`config.mk`:
```
export PLATFORM = asap7
export DESIGN_NAME = logic_sweep_unit
export DESIGN_NICKNAME = d
export VERILOG_FILES = /design/src/rtl/logic_sweep_unit.sv
export SDC_FILE = /design/constraint.sdc
export NUM_CORES = 1
export LEC_CHECK = 0
export BUFFER_PORTS_ARGS = -buffer_cell BUFx2_ASAP7_75t_R
export CAP_MARGIN = 25
export CORE_MARGIN = 0.5
export CORE_UTILIZATION = 60
export CORNER = BC
export CTS_CLUSTER_SIZE = 16
export DETAILED_ROUTE_END_ITERATION = 10
export PLACE_DENSITY = 0.86
export SLEW_MARGIN = 20
export SYNTH_ARGS = -nofsm -noshare
export SYNTH_HDL_FRONTEND = slang
export SYNTH_SLANG_ARGS = --single-unit
```
`constraint.sdc`:
```
# times in ps, capacitances in fF
create_clock -name clk -period 350 [get_ports clk]
set_input_delay 35 -clock clk [delete_from_list [all_inputs] [get_ports clk]]
set_output_delay 35 -clock clk [all_outputs]
set_load 1 [all_outputs]
```
`src/rtl/logic_sweep_unit.sv`:
```
// Registered lane-wise evaluator for four 3-input Boolean functions, with a
// self-sweep engine that captures the truth table and checks it against a golden table.
module logic_sweep_unit #(
   parameter int WIDTH = 4
) (
   input  logic             clk,
   input  logic             rst_n,
   input  logic [1:0]       mode,
   input  logic             in_valid,
   input  logic [WIDTH-1:0] in_a,
   input  logic [WIDTH-1:0] in_b,
   input  logic [WIDTH-1:0] in_c,
   output logic             in_ready,
   output logic             out_valid,
   output logic [WIDTH-1:0] out_x,
   input  logic             start,
   output logic             busy,
   output logic             done,
   output logic [7:0]       truth_table,
   output logic             pass
);

   typedef enum logic [1:0] {IDLE, SWEEP, CHECK} state_t;

   state_t     state;
   logic [2:0] idx;
   logic [1:0] mode_q;
   logic       mismatch;

   function automatic logic [WIDTH-1:0] eval_fn(input logic [1:0] m,
                                                input logic [WIDTH-1:0] a,
                                                input logic [WIDTH-1:0] b,
                                                input logic [WIDTH-1:0] c);
      case (m)
         2'b00:   return a & (b | c);
         2'b01:   return a | (b & c);
         2'b10:   return a ^ (b | c);
         default: return (a & b) | (a & c) | (b & c);
      endcase
   endfunction

   function automatic logic [7:0] gold_fn(input logic [1:0] m);
      case (m)
         2'b00:   return 8'hE0;
         2'b01:   return 8'hF8;
         2'b10:   return 8'h1E;
         default: return 8'hE8;
      endcase
   endfunction

   // Every lane sees the same sweep point, so any disagreement with lane 0 is a lane fault.
   logic [WIDTH-1:0] sweep_res;
   logic             lane_diff;
   logic [7:0]       tt_next;

   always_comb begin
      // NOTE: assign every combinational output a default first so no path leaves it unassigned (no latch).
      tt_next   = truth_table;
      sweep_res = eval_fn(mode_q, {WIDTH{idx[2]}}, {WIDTH{idx[1]}}, {WIDTH{idx[0]}});
      lane_diff = (sweep_res != {WIDTH{sweep_res[0]}});
      tt_next[idx] = sweep_res[0];
   end

   // Gated by rst_n so the port reads 0 while reset is held.
   assign in_ready = rst_n && (state == IDLE);

   // NOTE: sequential state uses non-blocking assignments so all registers update from pre-edge values.
   always_ff @(posedge clk or negedge rst_n) begin
      if (!rst_n) begin
         state       <= IDLE;
         idx         <= 3'd0;
         mode_q      <= 2'b00;
         mismatch    <= 1'b0;
         truth_table <= 8'h00;
         pass        <= 1'b0;
         done        <= 1'b0;
         busy        <= 1'b0;
         out_valid   <= 1'b0;
         out_x       <= '0;
      end else begin
         done      <= 1'b0;
         out_valid <= 1'b0;
         case (state)
            IDLE: begin
               if (in_valid) begin
                  out_valid <= 1'b1;
                  out_x     <= eval_fn(mode, in_a, in_b, in_c);
               end
               if (start) begin
                  state       <= SWEEP;
                  mode_q      <= mode;
                  idx         <= 3'd0;
                  truth_table <= 8'h00;
                  pass        <= 1'b0;
                  mismatch    <= 1'b0;
                  busy        <= 1'b1;
               end
            end
            SWEEP: begin
               truth_table <= tt_next;
               mismatch    <= mismatch | lane_diff;
               idx         <= idx + 3'd1;
               // Verdict uses the table including this final write.
               if (idx == 3'd7) begin
                  state <= CHECK;
                  done  <= 1'b1;
                  pass  <= (tt_next == gold_fn(mode_q)) && !(mismatch || lane_diff);
               end
            end
            CHECK: begin
               state <= IDLE;
               busy  <= 1'b0;
            end
            default: state <= IDLE;
         endcase
      end
   end

endmodule
```
==> impl_metrics.tcl, run 1 <==
set metrics [dict create \
    hold_slack_ps 3.79 \
    core_area_um2 36.6 \
    worst_setup_path_start_kind "flip-flop" \
    setup-tns-final_ps 0 \
    grt_pass1_wl_um 645 \
    multi_input_area_um2 11.9 \
    ys_seq_area_frac 0.395 \
    cp.arrival_ps 253 \
    timing.slew.headroom 0.735 \
    ant_nets 0 \
    power_leakage_nw 13.2 \
    slew_violations 0 \
    drt_iter0_drc 51 \
    register_area_um2 9.10 \
    cp.required_ps 377 \
    die_w_um 7.20 \
    final_area_um2 27.2 \
    grt-ovfl-total 0 \
    die_y_um 7.20 \
    dieArea_um2 51.8 \
    endpoint_kind "flip-flop" \
    period_share 0.648 \
    final_util 0.744 \
    path_class "flip-flop to flip-flop" \
    finalSetupViolCount 0 \
    wl_m3_um 206 \
    p_per_area_nw_per_um2 19400 \
    drc 0 \
    drt-pass1-iter-count 4 \
    ys_ff_latch 24 \
    syn_area_um2 23.0 \
    syn_avg_cell_area_um2 0.133 \
    via_per_inst 6.45 \
    yosys_warnings 1 \
    nNetsFinal 245 \
    final_layout_size_suffix_gt1_frac 0.363 \
    cts.reportedPaths.clkPinSlew_ps 30 \
    skew_ps 3.33 \
    status "complete, no violations" \
    gr-usage-all-layers 0.0997 \
    r2r_cells 6 \
    portBuffers 34 \
    clock_sinks 24 \
    n_antenna_cell 0 \
    clockBufferDepth 2 \
    r2r_slack_ps 123 \
    cts_buffers 3 \
    ios 35 \
    routed_wl_um 398 \
    clkLatencyLatePin_ps 37 \
    synth.distinct_cells 32 \
    wire_per_inst_um 1.47 \
    cts_hold_buf 0 \
    grt_pass1_vias 1602 \
    area_growth_pct 18.2 \
    wl_m4_um 36 \
    r2r-end "pass" \
    grt_max_degree 26 \
    row_count 22 \
    synth_cells 173 \
    r2r_start "idx[0]" \
    drv_cap 0 \
    max_freq_mhz 4410 \
    cts_setup_buffers 0 \
    htreeDepth 1 \
    period_minus_slack_ps 227 \
    cts-root-buf "BUFx2" \
    gp_congestion 0.522 \
    cts_tree "built" \
    worstMarginPinSlew_ps 84.8 \
    dp_hpwl_um 321 \
    start_util 0.630 \
    hold_path.class "input pin to asynchronous set/reset pin" \
    cts-resized-gates 0 \
    dr_total_vias 1742 \
    finalHoldViolations 0 \
    crit_fanout 10 \
    peakVddDrop_mv 5.04 \
    drt-m2-wl_um 143 \
    place_area_um2 26.9 \
    nFillCells 206 \
    rsz0062_at_grt "false" \
]
-- cell type report --
class / instances / share of cell area
multi-input combinational: 114 / 0.436
clock inverter: 1 / 0.00268
timing repair buffer: 34 / 0.0911
inverter: 26 / 0.0423
tie: 24 / 0.0386
tap: 44 / 0.0471
clock buffer: 3 / 0.00803
sequential: 24 / 0.334
-- cell usage in the layout, fill, tap and decap left out --
cell type    synthesis  final
BUFx2                4     37
INVx1               25     25
DFFASRHQNx1         24     24
TIEHIx1              1     24
OA21x2              20     20
AO21x1              14     14
NAND2x1             12     12
NOR2x1              10     10
AND3x1               7      7
AO32x1               7      7
AND2x2               5      5
XNOR2x2              5      5
OR3x1                4      4
OAI21x1              4      4
AND4x1               3      3
OA211x2              3      3
OA22x2               3      3
AND5x1               2      2
AOI21x1              2      2
OR2x2                2      2
OAI22x1              2      2
INVx2                1      1
OR4x1                1      1
NAND2x2              1      1
OR3x2                1      1
OR5x1                1      1
OR3x4                1      1
XOR2x2               1      1
AO32x2               1      1
AO22x1               1      1
AOI22x1              1      1
INVx3                0      1
-- power by group --
group | internal (W) | switching [W] | leakage, nW | total (W)
Clock | 0.0000134 | 0.0000323 | 0.179 | 0.0000458
Combinational | 0.000151 | 0.000135 | 10.3 | 0.000286
Sequential | 0.000141 | 0.0000543 | 2.64 | 0.000195
-- how the worst max path moves through the flow --
stage	from	to	slack, ps	cells after the start
floorplan	idx[2]	pass	157	8
detailed placement	idx[0]	pass	128	6
CTS	idx[0]	pass	125	6
global placement	idx[0]	pass	133	6
global route	idx[0]	pass	119	6
finish	idx[0]	pass	123	6
-- flip-flops by register name, summed over array words and instances (netlist names) --
name         cells
pass             1
mismatch         1
mode_q           2
busy             1
idx              3
out_valid        1
truth_table      8
done             1
out_x            4
state            2
-- worst max-delay path: stages, from the launching register on --
cell	delay (ps)
DFFASRHQNx1	70
OR3x1	51
NAND2x2	17
OA21x2	19
AND4x1	20
AO32x1	17
AO32x2	20
-- through the flow --
stage               worst slack, ps  instances  total power (W)
floorplan                       157        196         0.000445
finish                          123        270         0.000527
global route                    119        270         0.000544
CTS                             125        270         0.000527
global placement                133        266         0.000478
detailed placement              128        266         0.000483
-- Yosys cell counts --
master,number,area (um^2)
OA22x2,3,0.437
NAND2x2,1,0.146
AND2x2,5,0.437
AO21x1,14,1.22
OAI21x1,4,0.467
AO32x1,7,0.816
OR3x4,1,0.131
OR3x1,4,0.350
OR2x2,2,0.175
BUFx6f,4,0.583
OAI22x1,2,0.292
AOI21x1,2,0.233
AO32x2,1,0.131
OR3x2,1,0.102
AOI22x1,1,0.146
AO22x1,1,0.131
NAND2x1,12,1.05
OR5x1,1,0.117
AND4x1,3,0.306
INVx1,25,1.09
AND3x1,7,0.612
OA211x2,3,0.350
AND5x1,2,0.233
BUFx2,4,0.292
DFFASRHQNx1,24,9.10
XNOR2x2,5,0.802
NOR2x1,10,0.875
INVx2,1,0.0583
TIEHIx1,1,0.0437
OA21x2,20,2.04
OR4x1,1,0.102
XOR2x2,1,0.160
-- cells by family (layout without fill, tap and decap cells) --
kind of cell | after synthesis | after routing | synth area share
AO/OA/AOI/OAI | 58 | 58 | 0.272
AND/OR/NAND/NOR | 50 | 50 | 0.201
buffers and inverters | 34 | 64 | 0.0880
flip-flops | 24 | 24 | 0.395
XOR/XNOR | 6 | 6 | 0.0418
other | 1 | 24 | 0.00190
-- routing by layer --
metal,GRT usage,up-vias,share of wire
M7,0,-,0
M4,0.0240,23,0.090
M3,0.211,99,0.52
M2,0.222,941,0.36
M5,0.0282,0,0.028
M1,-,679,-
M6,0,0,0
(Power assumes the default switching activity.)
==> run 2: changes to the inputs <==
--- a/config.mk
+++ b/config.mk
@@ -5,14 +5,15 @@
 export SDC_FILE = /design/constraint.sdc
 export NUM_CORES = 1
 export LEC_CHECK = 0
+export ABC_AREA = 1
 export BUFFER_PORTS_ARGS = -buffer_cell BUFx2_ASAP7_75t_R
 export CAP_MARGIN = 25
 export CORE_MARGIN = 0.5
-export CORE_UTILIZATION = 60
+export CORE_UTILIZATION = 56
 export CORNER = BC
 export CTS_CLUSTER_SIZE = 16
 export DETAILED_ROUTE_END_ITERATION = 10
-export PLACE_DENSITY = 0.86
+export PLACE_DENSITY = 0.81
 export SLEW_MARGIN = 20
 export SYNTH_ARGS = -nofsm -noshare
 export SYNTH_HDL_FRONTEND = slang
==> constraint.sdc (replaced) <==
# times in ps, capacitances in fF
create_clock -name clk -period 220 [get_ports clk]
set_input_delay 22 -clock clk [delete_from_list [all_inputs] [get_ports clk]]
set_output_delay 22 -clock clk [all_outputs]
set_load 1 [all_outputs]
==> run 2 against run 1 <==
The flow now finishes with violations (hold timing). Clock-buffer cell count unchanged. Critical path depth rose by 5. Highest routed layer unchanged. Fmax up 11%.
==> impl_metrics.tcl, run 2 <==
set metrics [dict create \
    nFillCells 255 \
    r2r_slack_ps 16 \
    timing.slew.headroom 0.742 \
    crit_top_cell "OAI21x1" \
    cp_cell_sequence "BUFx3, OAI21x1, NAND2x1, OAI21x1, INVx1, NAND2x1, AOI21x1, OAI21x1, NOR2x1, OAI21x1, NAND2x2" \
    cts_buffers 3 \
    yosysMostFrequentCell "INVx1" \
    yosys_warnings 1 \
    ant_nets 0 \
    portBuffers 34 \
    regMostFlops "truth_table" \
    n_antenna_cell 0 \
    cts_hold_buf 3 \
    cts-resized-gates 0 \
    via_per_inst 6.17 \
    drv_cap 0 \
    row_count 24 \
    syn_area_um2 24.7 \
    layout_commonest_cell "BUFx2" \
    ys_ff_latch 24 \
    final_area_um2 29.9 \
    finalSetupViolCount 0 \
    drc 0 \
    power_leakage_nw 14.4 \
    htreeDepth 1 \
    cp.required_ps 247 \
    synth_ff_type "DFFASRHQNx1" \
    worst_setup_path_start_kind "flip-flop" \
    gr-usage-all-layers 0.101 \
    drt_iter0_drc 51 \
    cp.arrival_ps 231 \
    die_w_um 7.64 \
    grt_pass1_wl_um 758 \
    ios 35 \
    drt-pass1-iter-count 4 \
    clockBufferDepth 2 \
    start_util 0.578 \
    cts.reportedPaths.clkPinSlew_ps 32 \
    slew_violations 0 \
    grt_pass1_vias 1833 \
    cp_slowest_cell "DFFASRHQNx1" \
    synthTopCellsByCount "33 x INVx1, 24 x DFFASRHQNx1, 23 x NOR2x1" \
    final_util 0.701 \
    routed_wl_um 451 \
    finalHoldViolations 1 \
    grt_max_degree 26 \
    dp_hpwl_um 362 \
    fin_ws_ps 16.0 \
    cts_tree "built" \
    clkLatencyLatePin_ps 38 \
    setup-tns-final_ps 0 \
    grt-ovfl-total 0 \
    period_minus_slack_ps 204 \
    core_area_um2 42.7 \
    crit_fanout 7 \
    ys_seq_area_frac 0.369 \
    netlist_top_cells_area "DFFASRHQNx1 37%, NOR2x1 8.2%, INVx1 5.9%" \
    hold_slack_ps -0.558 \
    path_class "flip-flop to flip-flop" \
    synth_top_area_share 0.369 \
    gp_congestion 0.505 \
    wire_per_inst_um 1.47 \
    clock_sinks 24 \
    max_stage_delay_ps 70 \
    die_y_um 7.64 \
    hold_depth 2 \
    max_freq_mhz 4900 \
    async_flop_share 1.00 \
    skew_ps 3.97 \
    syn_avg_cell_area_um2 0.127 \
    r2r_cells 11 \
    worstMarginPinSlew_ps 82.4 \
    cts-root-buf "BUFx2" \
    largest_reg_flops 8 \
    synth_cells 194 \
    dr_total_vias 1888 \
    area_growth_pct 21.3 \
    largestRegisters "truth_table x8, out_x x4, idx x3" \
    rsz0062_at_grt "false" \
    cts_setup_buffers 0 \
    yosys.area.top_type "DFFASRHQNx1" \
    violations "hold timing" \
    dieArea_um2 58.3 \
    synth.distinct_cells 31 \
    final_layout_size_suffix_gt1_frac 0.271 \
    preCtsSetupSlack_ps 20.5 \
    place_area_um2 29.4 \
    status "complete, but fails checks" \
    nNetsFinal 277 \
    period_share 0.927 \
    peakVddDrop_mv 6.39 \
    hold_path.class "input pin to flip-flop" \
    p_per_area_nw_per_um2 33300 \
    most-common-layout-cells "40 x BUFx2, 33 x INVx1, 24 x DFFASRHQNx1, 24 x TIEHIx1, 23 x NOR2x1" \
    endpoint_kind "flip-flop" \
]
==> run 2: logic make-up after synthesis <==
group                     Yosys count  share of synthesized area
and+or+nand+nor                    71                      0.282
AOI/OAI and AO/OA                  53                      0.242
buffers and inverters              44                     0.0987
DFF                                24                      0.369
xor gates and xnor gates            1                    0.00650
other                               1                    0.00177
==> run 2: final timing paths <==
check / start / endpoint
max in group asynchronous: rst_n / pass
worst max-delay path: idx[0] / pass
worst max register to register: idx[0] / pass
worst min-delay path: mode[0] / mode_q[0]
min in group asynchronous: rst_n / out_x[3]
worst min register to register: busy / busy
==> run 2: cell type report <==
cell class	instances	area [um^2]	share of cell area
Multi-Input combinational cell	125	13.1	0.437
Sequential cell	24	9.10	0.304
Timing Repair Buffer	44	3.31	0.111
Inverter	37	1.69	0.0565
Tap cell	48	1.40	0.0468
Tie cell	24	1.05	0.0351
Clock buffer	3	0.219	0.00731
Clock inverter	1	0.0729	0.00244
==> run 2: stage by stage <==
step                power (W)  hold slack [ps]  std cells
finish               0.000996           -0.558        306
detailed placement   0.000920             35.6        299
floorplan            0.000814             5.10        217
global placement     0.000914             35.1        299
CTS                  0.000994            0.185        306
global route          0.00103            0.296        306
==> run 2: report_power, final <==
part / total (W) / internal (W) / leakage [nW] / switching [W]
registers: 0.000295 / 0.000229 / 2.67 / 0.0000663
logic: 0.000624 / 0.000269 / 11.5 / 0.000355
clock network: 0.0000765 / 0.0000215 / 0.179 / 0.0000550
==> run 2: metal layers <==
metal,track usage,up-vias,wire (um)
M1,-,759,-
M2,0.225,998,161
M3,0.224,110,245
M4,0.0130,21,31
M5,0.0265,0,11
M6,0,0,0
M7,0,-,0
==> run 2: worst max-delay path: cells and delay by family (launching register included) <==
kind                   cells  cell delay [ps]
flip-flops                 1               70
AO/OA/AOI/OAI              5               50
AND/OR/NAND/NOR            4               39
buffers and inverters      2               33
